==> src/rtl/wc_f22x2_conv.sv <==
// Fixed-coefficient 4-tap 1-D convolution as two Winograd F(2,2) tiles in a 4-stage pipeline.
// Define WC_SAT_EN to saturate the outputs to DW bits instead of wrapping.

module wc_f22x2_tile #(
  parameter int DW = 10,
  parameter int WW = 6,
  parameter int GA = 4,
  parameter int GB = 2
) (
  input  logic                   clk,
  input  logic                   rst,
  input  logic signed [DW-1:0]   a0_i,
  input  logic signed [DW-1:0]   a1_i,
  input  logic signed [DW-1:0]   a2_i,
  output logic signed [DW+WW+2:0] y0_o,
  output logic signed [DW+WW+2:0] y1_o
);
  localparam int PW = DW + WW + 2;
  localparam logic signed [WW-1:0] GA_C = WW'(GA);
  localparam logic signed [WW-1:0] GB_C = WW'(GB);
  localparam logic signed [WW:0]   GS_C = (WW+1)'(GA + GB);

  logic signed [DW:0]   df1_d, df3_d, df1_q, df3_q;
  logic signed [DW-1:0] a1_q;
  logic signed [PW-1:0] m1_d, m2_d, m3_d, m1_q, m2_q, m3_q;

  always_comb begin
    df1_d = (DW+1)'(a0_i) - (DW+1)'(a1_i);
    df3_d = (DW+1)'(a2_i) - (DW+1)'(a1_i);
    m1_d  = PW'(df1_q) * PW'(GA_C);
    m2_d  = PW'(a1_q)  * PW'(GS_C);
    m3_d  = PW'(df3_q) * PW'(GB_C);
  end

  always_ff @(posedge clk or negedge rst) begin
    if (!rst) begin
      df1_q <= '0;
      df3_q <= '0;
      a1_q  <= '0;
      m1_q  <= '0;
      m2_q  <= '0;
      m3_q  <= '0;
    end else begin
      df1_q <= df1_d;
      df3_q <= df3_d;
      a1_q  <= a1_i;
      m1_q  <= m1_d;
      m2_q  <= m2_d;
      m3_q  <= m3_d;
    end
  end

  // Output transform stays combinational; the top folds it into the final stage.
  assign y0_o = (PW+1)'(m1_q) + (PW+1)'(m2_q);
  assign y1_o = (PW+1)'(m2_q) + (PW+1)'(m3_q);
endmodule

module wc_f22x2_conv #(
  parameter int DW = 10,
  parameter int WW = 6,
  parameter int W0 = 4,
  parameter int W1 = 2,
  parameter int W2 = 13,
  parameter int W3 = 9
) (
  input  logic              clk,
  input  logic              rst,
  input  logic [5*DW-1:0]   D,
  output logic [2*DW-1:0]   Z
);
  localparam int TW = DW + WW + 3;
  localparam int SW = DW + WW + 4;

  logic [5*DW-1:0]     d_q;
  logic [4:0][DW-1:0]  win;
  logic [1:0][TW-1:0]  ty0, ty1;
  logic signed [SW-1:0] s0, s1;
  logic [2*DW-1:0]     z_d, z_q;

  // win[i] is sample d_i; d0 sits in the top slice of D.
  for (genvar i = 0; i < 5; i++) begin : g_win
    assign win[i] = d_q[(5-i)*DW-1 -: DW];
  end

  for (genvar t = 0; t < 2; t++) begin : g_tile
    wc_f22x2_tile #(
      .DW(DW), .WW(WW),
      .GA(t == 0 ? W0 : W2),
      .GB(t == 0 ? W1 : W3)
    ) u_tile (
      .clk  (clk),
      .rst  (rst),
      .a0_i ($signed(win[2*t])),
      .a1_i ($signed(win[2*t+1])),
      .a2_i ($signed(win[2*t+2])),
      .y0_o (ty0[t]),
      .y1_o (ty1[t])
    );
  end

  function automatic logic [DW-1:0] narrow(input logic signed [SW-1:0] s);
`ifdef WC_SAT_EN
    logic signed [SW-1:0] smax, smin;
    smax = SW'(2**(DW-1) - 1);
    smin = -smax - SW'(1);
    if (s > smax)      return smax[DW-1:0];
    else if (s < smin) return smin[DW-1:0];
    else               return s[DW-1:0];
`else
    return s[DW-1:0];
`endif
  endfunction

  always_comb begin
    s0  = SW'($signed(ty0[0])) + SW'($signed(ty0[1]));
    s1  = SW'($signed(ty1[0])) + SW'($signed(ty1[1]));
    z_d = {narrow(s0), narrow(s1)};
  end

  always_ff @(posedge clk or negedge rst) begin
    if (!rst) begin
      d_q <= '0;
      z_q <= '0;
    end else begin
      d_q <= D;
      z_q <= z_d;
    end
  end

  assign Z = z_q;
endmodule

==> config.mk <==
export PLATFORM = ihp-sg13g2
export DESIGN_NAME = wc_f22x2_conv
export DESIGN_NICKNAME = d
export VERILOG_FILES = /design/src/rtl/wc_f22x2_conv.sv
export SDC_FILE = /design/constraint.sdc
export NUM_CORES = 1
export LEC_CHECK = 0
export ABC_AREA = 1
export BUFFER_PORTS_ARGS = -buffer_cell sg13g2_buf_4
export CELL_PAD_IN_SITES_DETAIL_PLACEMENT = 0
export CELL_PAD_IN_SITES_GLOBAL_PLACEMENT = 1
export CORE_MARGIN = 20
export CORE_UTILIZATION = 40
export CTS_BUF_LIST = sg13g2_buf_16
export DETAILED_ROUTE_END_ITERATION = 16
export PLACE_DENSITY = 0.78
export SLEW_MARGIN = 10
export SYNTH_ARGS = -nofsm -noshare
export SYNTH_HDL_FRONTEND = slang
export SYNTH_HIERARCHICAL = 1
export SYNTH_SLANG_ARGS = --single-unit
==> constraint.sdc <==
create_clock -name clk -period 1.7 [get_ports clk]
set_clock_uncertainty 0.1 [all_clocks]
set_input_delay 0 -clock clk [delete_from_list [all_inputs] [get_ports clk]]
set_output_delay 0 -clock clk [all_outputs]
set_load 0.005 [all_outputs]
==> results of run 1 <==
==> cell type report <==
class | count | area (µm²)
fill | 2115 | 18300
multi-input combinational | 648 | 6840
tie | 2 | 14.5
sequential | 177 | 8690
clock buffer | 49 | 2220
inverter | 78 | 443
timing repair buffer | 246 | 2740
clock inverter | 15 | 81.6
==> final timing paths <==
kind,slack (ns),depth (start not counted),to,start
max in group asynchronous,0.67,5,d_q[11],rst
worst min register to register,0.09,0,g_tile[0].u_tile/m1_q[2],g_tile[0].u_tile/df1_q[0]
worst max-delay path,-0.02,19,Z[19],g_tile[1].u_tile/m2_q[1]
min in group asynchronous,0.33,3,g_tile[1].u_tile/m2_q[7],rst
worst max register to register,-0.02,19,Z[19],g_tile[1].u_tile/m2_q[1]
worst min-delay path,0.07,2,d_q[14],D[14]
==> power by group <==
group | total, mW | internal, mW | switching [mW]
clock | 5.75 | 4.20 | 1.55
combinational | 4.99 | 2.56 | 2.44
sequential | 7.13 | 6.81 | 0.314
total | 17.9 | 13.6 | 4.30
==> worst max-delay path: stages, from the launching register on <==
cell and delay, ns:
dfrbpq_2 0.19, nand2_2 0.06, o21ai_1 0.12, nand2_1 0.08, o21ai_1 0.06, buf_1 0.10, xor2_1 0.15, xor2_1 0.18
nand2_2 0.08, nand2_2 0.04, nand2_2 0.05, nand2_2 0.04, nand2_2 0.05, nand2_2 0.04, nand2_2 0.04, nand2_2 0.05
nand2_2 0.06, nand2_2 0.04, nand2_2 0.05, nand2_2 0.03
==> flip-flops by register name, indices dropped and copies added, names as in the netlist <==
| name | flops |
|---|---|
| Z | 20 |
| d_q | 47 |
| g_tile.u_tile/a1_q | 18 |
| g_tile.u_tile/df1_q | 18 |
| g_tile.u_tile/df3_q | 19 |
| g_tile.u_tile/m1_q | 18 |
| g_tile.u_tile/m2_q | 18 |
| g_tile.u_tile/m3_q | 19 |
==> cell usage in the layout (no fill, tap or decap) <==
cell and n:
nand3_1 28, nand4_1 1, and2_1 3, buf_4 69, nor2_2 9, nor3_1 2
nor2b_1 22, a22oi_1 7, tielo 2, nand3b_1 1, a21oi_1 16, dlygate4sd3_1 48
inv_4 1, xor2_1 107, dfrbpq_2 10, nor2_1 49, or2_1 7, o21ai_1 28
nor2b_2 6, a21o_2 1, buf_1 120, buf_16 49, nand2_1 166, xnor2_1 85
and2_2 1, nand2b_1 17, inv_2 7, a21oi_2 18, nand2_2 72, nand2b_2 2
buf_2 9, inv_1 85, dfrbpq_1 167
==> per-stage QoR <==
stage | utilization, % | TNS, ns | hold WS [ns] | power (mW) | setup slack (ns)
2_1_floorplan | - | 0 | -0.0678 | 10.5 | 0.0216
3_3_place_gp | 44.4 | 0 | -0.00830 | 11.7 | 0.000963
3_5_place_dp | 44.4 | -0.0820 | -0.00817 | 11.7 | -0.0526
4_1_cts | 52.7 | -0.0295 | 0.0499 | 17.9 | -0.0295
5_1_grt | 53.4 | -0.935 | 0.00641 | 18.8 | -0.213
6_report | 53.4 | -0.0186 | 0.0743 | 17.9 | -0.0186
==> metal layers <==
layer / GRT usage, % / up-vias
Metal1: - / 3555
Metal2: 14.6 / 2676
Metal3: 8.66 / 45
Metal4: 0.0451 / 0
Metal5: 0 / -
==> repair_timing <==
action,4_1_cts,5_1_grt
endpoints found under the hold margin,53,0
pin swaps,10,30
setup endpoints to repair,5,18
hold buffers,48,0
setup buffers,23,28
resized for setup,9,43
==> key figures, run 1 <==
Placement
  – Gp weighted congestion: 0.503
  – Port bufs: 68
  – # placed instances: 1,062
  – DP Wirelength: 18,200 µm
  – Post-Place Cell Area: about 17,000 µm²

Clock network
  – H-tree levels: 5
  – Cts bufs inserted: 49
  – CTS tree: done
  – Clock transition at the registers of the reported paths: 0.02 ns
  – Clock sink count: 177
  – Clock Path Buffers: 3
  – Clock Tree Root: buf_16
  – Worst-skew pair later-pin latency: slightly below 0.3 ns

Timing
  – Period utilisation layout: 101%
  – Max Clk Rate: 582 MHz
  – Slew Viols, Final: 0
  – RSZ-0062 raised after global routing: yes
  – Max_slew headroom: 90.7%
  – Min Tclk post-route: 1.72 ns
  – Fin. Hold Viols: 0
  – Post-route setup slack: -0.0186 ns
  – Least-Margin Pin Slew: 0.233 ns
  – Max-fanout violation count: 1
  – Final setup fails: 1

Finish
  – Area grow syn2layout: 30.9%
  – Final Non-Filler Cells: 1,215
  – Diode count: 0
  – Share of cells above drive strength 1: roughly a fifth
  – Final nets: between 1,000 and 1,500
  – Final Instance Area: 21,000 µm²

Die
  – CORE AREA: just under 40,000 µm²
  – Die W: between 200 and 250 µm
  – Starting Density: 40.8%
  – Ports: 72
  – DIE AREA: around 58,000 µm²
  – Rows: 52
  – N_taps: 0
  – Die height: 240 µm

Detailed routing
  – Highest routed layer: Metal4
  – Routed wl Metal4: 201 µm
  – Wire length on Metal2: 14,100 µm
  – # DRC: 0
  – Routed length per placed instance: 19.9 µm
  – Vias: roughly 6,300
  – Final antenna-violating net count: 0
  – First-pass iteration count of the detailed router: 4
  – Final WL: approximately 24,000 µm
  – Metal3 WL: between 9000 and 10,000 µm
  – Number of DRC markers in iteration 0: between 200 and 250
  – Vias per std cell: about 5.2

Worst setup path
  – Crit. End Element: register
  – WP data arrival: 1.79 ns
  – Worst Path Required: 1.77 ns
  – CP startpoint kind: register
  – Crit path kind: register to register
  – CP max FO: 3

Job
  – Number of max-cap violations: 0

Run status
  – Status: finished, violations left
  – Failing checks: max-fanout violations, negative setup slack

GRT
  – Largest net degree at the start of global routing: 17
  – Total track usage: between 5 and 6%
  – First-pass GRT wire length: around 39,000 µm
  – Grt total ovfl: 0
  – Vias in the first global route: approximately 6,400
  – Initial antenna violation count: 0

Pwr
  – Worst ir drop on vdd: roughly 20 mV
  – Pleak: 1320 nW
  – Cell Pwr Density: 850 nW/µm²

Synth
  – Cell Area, Synth: 16,100 µm²
  – Mapped Avg Cell Area: approximately 17 µm²
  – Instance count of the mapped netlist: 923
  – YS warnings: 5

Worst hold path
  – Hold Path Class: primary input to register
(Power assumes the default switching activity.)
==> run 2, diff against run 1 <==
- CORE_ASPECT_RATIO: unset -> 1.2
==> key figures, run 2 (same netlist as run 1, synthesis figures left out) <==
Run status
  – Status: finished, violations left
  – Failing checks: max-fanout violations

GRT
  – Initial antenna violation count: 0
  – Total track usage: 5.68%
  – Vias in the first global route: 6,180
  – First-pass GRT wire length: between 30,000 and 40,000 µm
  – Grt total ovfl: 0
  – Largest net degree at the start of global routing: 17

Worst setup path
  – R2r worst-path depth: 20
  – Crit path kind: register to register
  – Setup crit end: Z[19]
  – Worst Path Required: 1.77 ns
  – R2R Setup Slk: 0.02 ns
  – Start of the worst register-to-register path: g_tile[1].u_tile/m2_q[1]
  – Critical path launch point: g_tile[1].u_tile/m2_q[1]
  – Worst r2r dst: Z[19]
  – WP data arrival: 1.75 ns
  – CP startpoint kind: register
  – CP max FO: 3
  – Crit. End Element: register

Detailed routing
  – Routed wl Metal4: 703 µm
  – Vias: ~6,000
  – Routed length per placed instance: roughly 20 µm
  – Highest routed layer: Metal4
  – Metal3 WL: 9150 µm
  – Wire length on Metal2: 14,200 µm
  – Final antenna-violating net count: 0
  – First-pass iteration count of the detailed router: 5
  – Number of DRC markers in iteration 0: 199
  – Vias per std cell: about 5.1
  – Final WL: 24,000 µm
  – # DRC: 0

Clock network
  – H-tree levels: 5
  – Worst-skew pair later-pin latency: roughly 0.29 ns
  – Clock Path Buffers: 3
  – Clock sink count: 177
  – Clock transition at the registers of the reported paths: around 0.020 ns
  – Cts bufs inserted: 49
  – CTS tree: done
  – Clock Tree Root: buf_16

Finish
  – Final nets: 1,226
  – Fillers: about 2,100
  – Final Non-Filler Cells: 1,187
  – Most frequent cells in the layout: 170 x nand2_1, 169 x dfrbpq_1, 107 x xor2_1
  – Max reg flops: 47
  – Share of cells above drive strength 1: 19.4%
  – Commonest non-fill, non-tap cell in the layout: nand2_1
  – Diode count: 0
  – Area grow syn2layout: 29.3%
  – Reg with most FFs: d_q
  – Final core utilization: a little over half

Pwr
  – Seq pwr share: 40.1%
  – Comb pwr share: 27.3%
  – Cell Pwr Density: 853 nW/µm²
  – Clk pwr share: about 33%
  – Worst ir drop on vdd: 18.2 mV
  – Sw Share: about a quarter
  – Pleak: approximately 1300 nW
  – Sw power: approximately 4.3 mW
  – Int Power: 13.5 mW

Placement
  – # placed instances: between 1,000 and 1,500
  – Port bufs: 68
  – Gp weighted congestion: 0.501
  – DP Wirelength: 18,000 µm

Timing
  – Setup TNS: 0 ns
  – Final setup fails: 0
  – Period utilisation layout: a little over nine tenths
  – Max Clk Rate: a little under 600 MHz
  – Least-Margin Pin Slew: 0.226 ns
  – Max-fanout violation count: 1
  – Hold WS: 0.0781 ns
  – Min Tclk post-route: roughly 1.7 ns
  – Fin. Hold Viols: 0
  – Max_slew headroom: 91.0%
  – Slew Viols, Final: 0
  – RSZ-0062 raised after global routing: yes

Die
  – Starting Density: approximately two fifths
  – Die W: 223 µm
  – Rows: 57
  – Ports: slightly above 70
  – N_taps: 0
  – Die height: 259 µm
  – DIE AREA: 57,800 µm²
  – CORE AREA: just under 40,000 µm²

Worst hold path
  – Hold Path Class: primary input to register

Job
  – Number of max-cap violations: 0
run 2: changes by cell type in the layout (fill, tap and decap cells not counted), moves of 2 or more:
| cell | previous run | this run |
|---|---|---|
| a21oi_1 | 16 | 20 |
| a21oi_2 | 18 | 14 |
| buf_1 | 120 | 98 |
| buf_2 | 9 | 1 |
| dfrbpq_1 | 167 | 169 |
| dfrbpq_2 | 10 | 8 |
| inv_1 | 85 | 87 |
| inv_2 | 7 | 5 |
| nand2_1 | 166 | 170 |
| nand2_2 | 72 | 68 |
| nor2_1 | 49 | 53 |
| nor2_2 | 9 | 5 |
| nor2b_1 | 22 | 24 |
| nor2b_2 | 6 | 4 |
run 2: timing repair:
item | CTS | global route
hold endpoints to repair | 51 | 0
setup buffers | 1 | 10
resized for setup | 7 | 26
gates cloned | 0 | 0
pin swaps | 8 | 27
setup endpoints to repair | 4 | 13
hold buffers | 48 | 0
run 2: power by group through the flow:
stage                     Combinational, mW  Sequential [mW]  Clock (mW)
final                                  4.83             7.11        5.78
after CTS                              4.75             7.12        5.85
after global routing                   5.44             7.18        6.02
after detailed placement               4.62             7.15           0
after floorplan                        3.41             7.06           0
after global placement                 4.59             7.14           0
run 2: final cells by class:
| class | count | area, µm² | area share (%) |
|---|---|---|---|
| Sequential cell | 177 | 8690 | 41.8 |
| Multi-Input combinational cell | 648 | 6780 | 32.6 |
| Timing Repair Buffer | 218 | 2540 | 12.2 |
| Clock buffer | 49 | 2220 | 10.7 |
| Inverter | 78 | 439 | 2.11 |
| Clock inverter | 15 | 81.6 | 0.393 |
| Tie cell | 2 | 14.5 | 0.0699 |
run 2: worst max-delay path, stage by stage (launching register included):
cell and delay [ns]:
dfrbpq_1 0.21, buf_1 0.12, xor2_1 0.18, nand2_1 0.10
o21ai_1 0.08, nand2_1 0.09, nand2_2 0.05, nand2_2 0.05
nand2_2 0.05, nand2_2 0.06, nand2_2 0.04, nand2_2 0.05
nand2_2 0.05, nand2_2 0.05, nand2_2 0.04, nand2_2 0.04
nand2_2 0.05, nand2_2 0.06, nand2_2 0.04, nand2_2 0.05
nand2_2 0.03
run 2: worst min-delay path by stage:
stage	startpoint	slack, ns	to	cells past startpoint
after floorplan	D[0]	-0.07	d_q[0]	0
final	D[6]	0.08	d_q[6]	2
after global routing	D[37]	0.02	d_q[37]	2
after CTS	D[6]	0.03	d_q[6]	2
after global placement	D[6]	-0.008	d_q[6]	1
after detailed placement	D[8]	-0.008	d_q[8]	1
run 2: metal layers:
metal / global-route usage (%) / vias up
Metal3: 8.16 / 49
Metal5: 0 / -
Metal2: 15.2 / 2517
Metal1: - / 3500
Metal4: 0 / 0
run 2: per-stage QoR:
stage / worst slack [ns] / instance area (µm²) / power (mW)
finish: 0.0224 / 20800 / 17.7
floorplan: 0.0216 / 16100 / 10.5
global route: -0.101 / 20800 / 18.6
CTS: 0.000422 / 20600 / 17.7
global placement: -0.0227 / 17500 / 11.7
detailed placement: -0.0782 / 17500 / 11.8
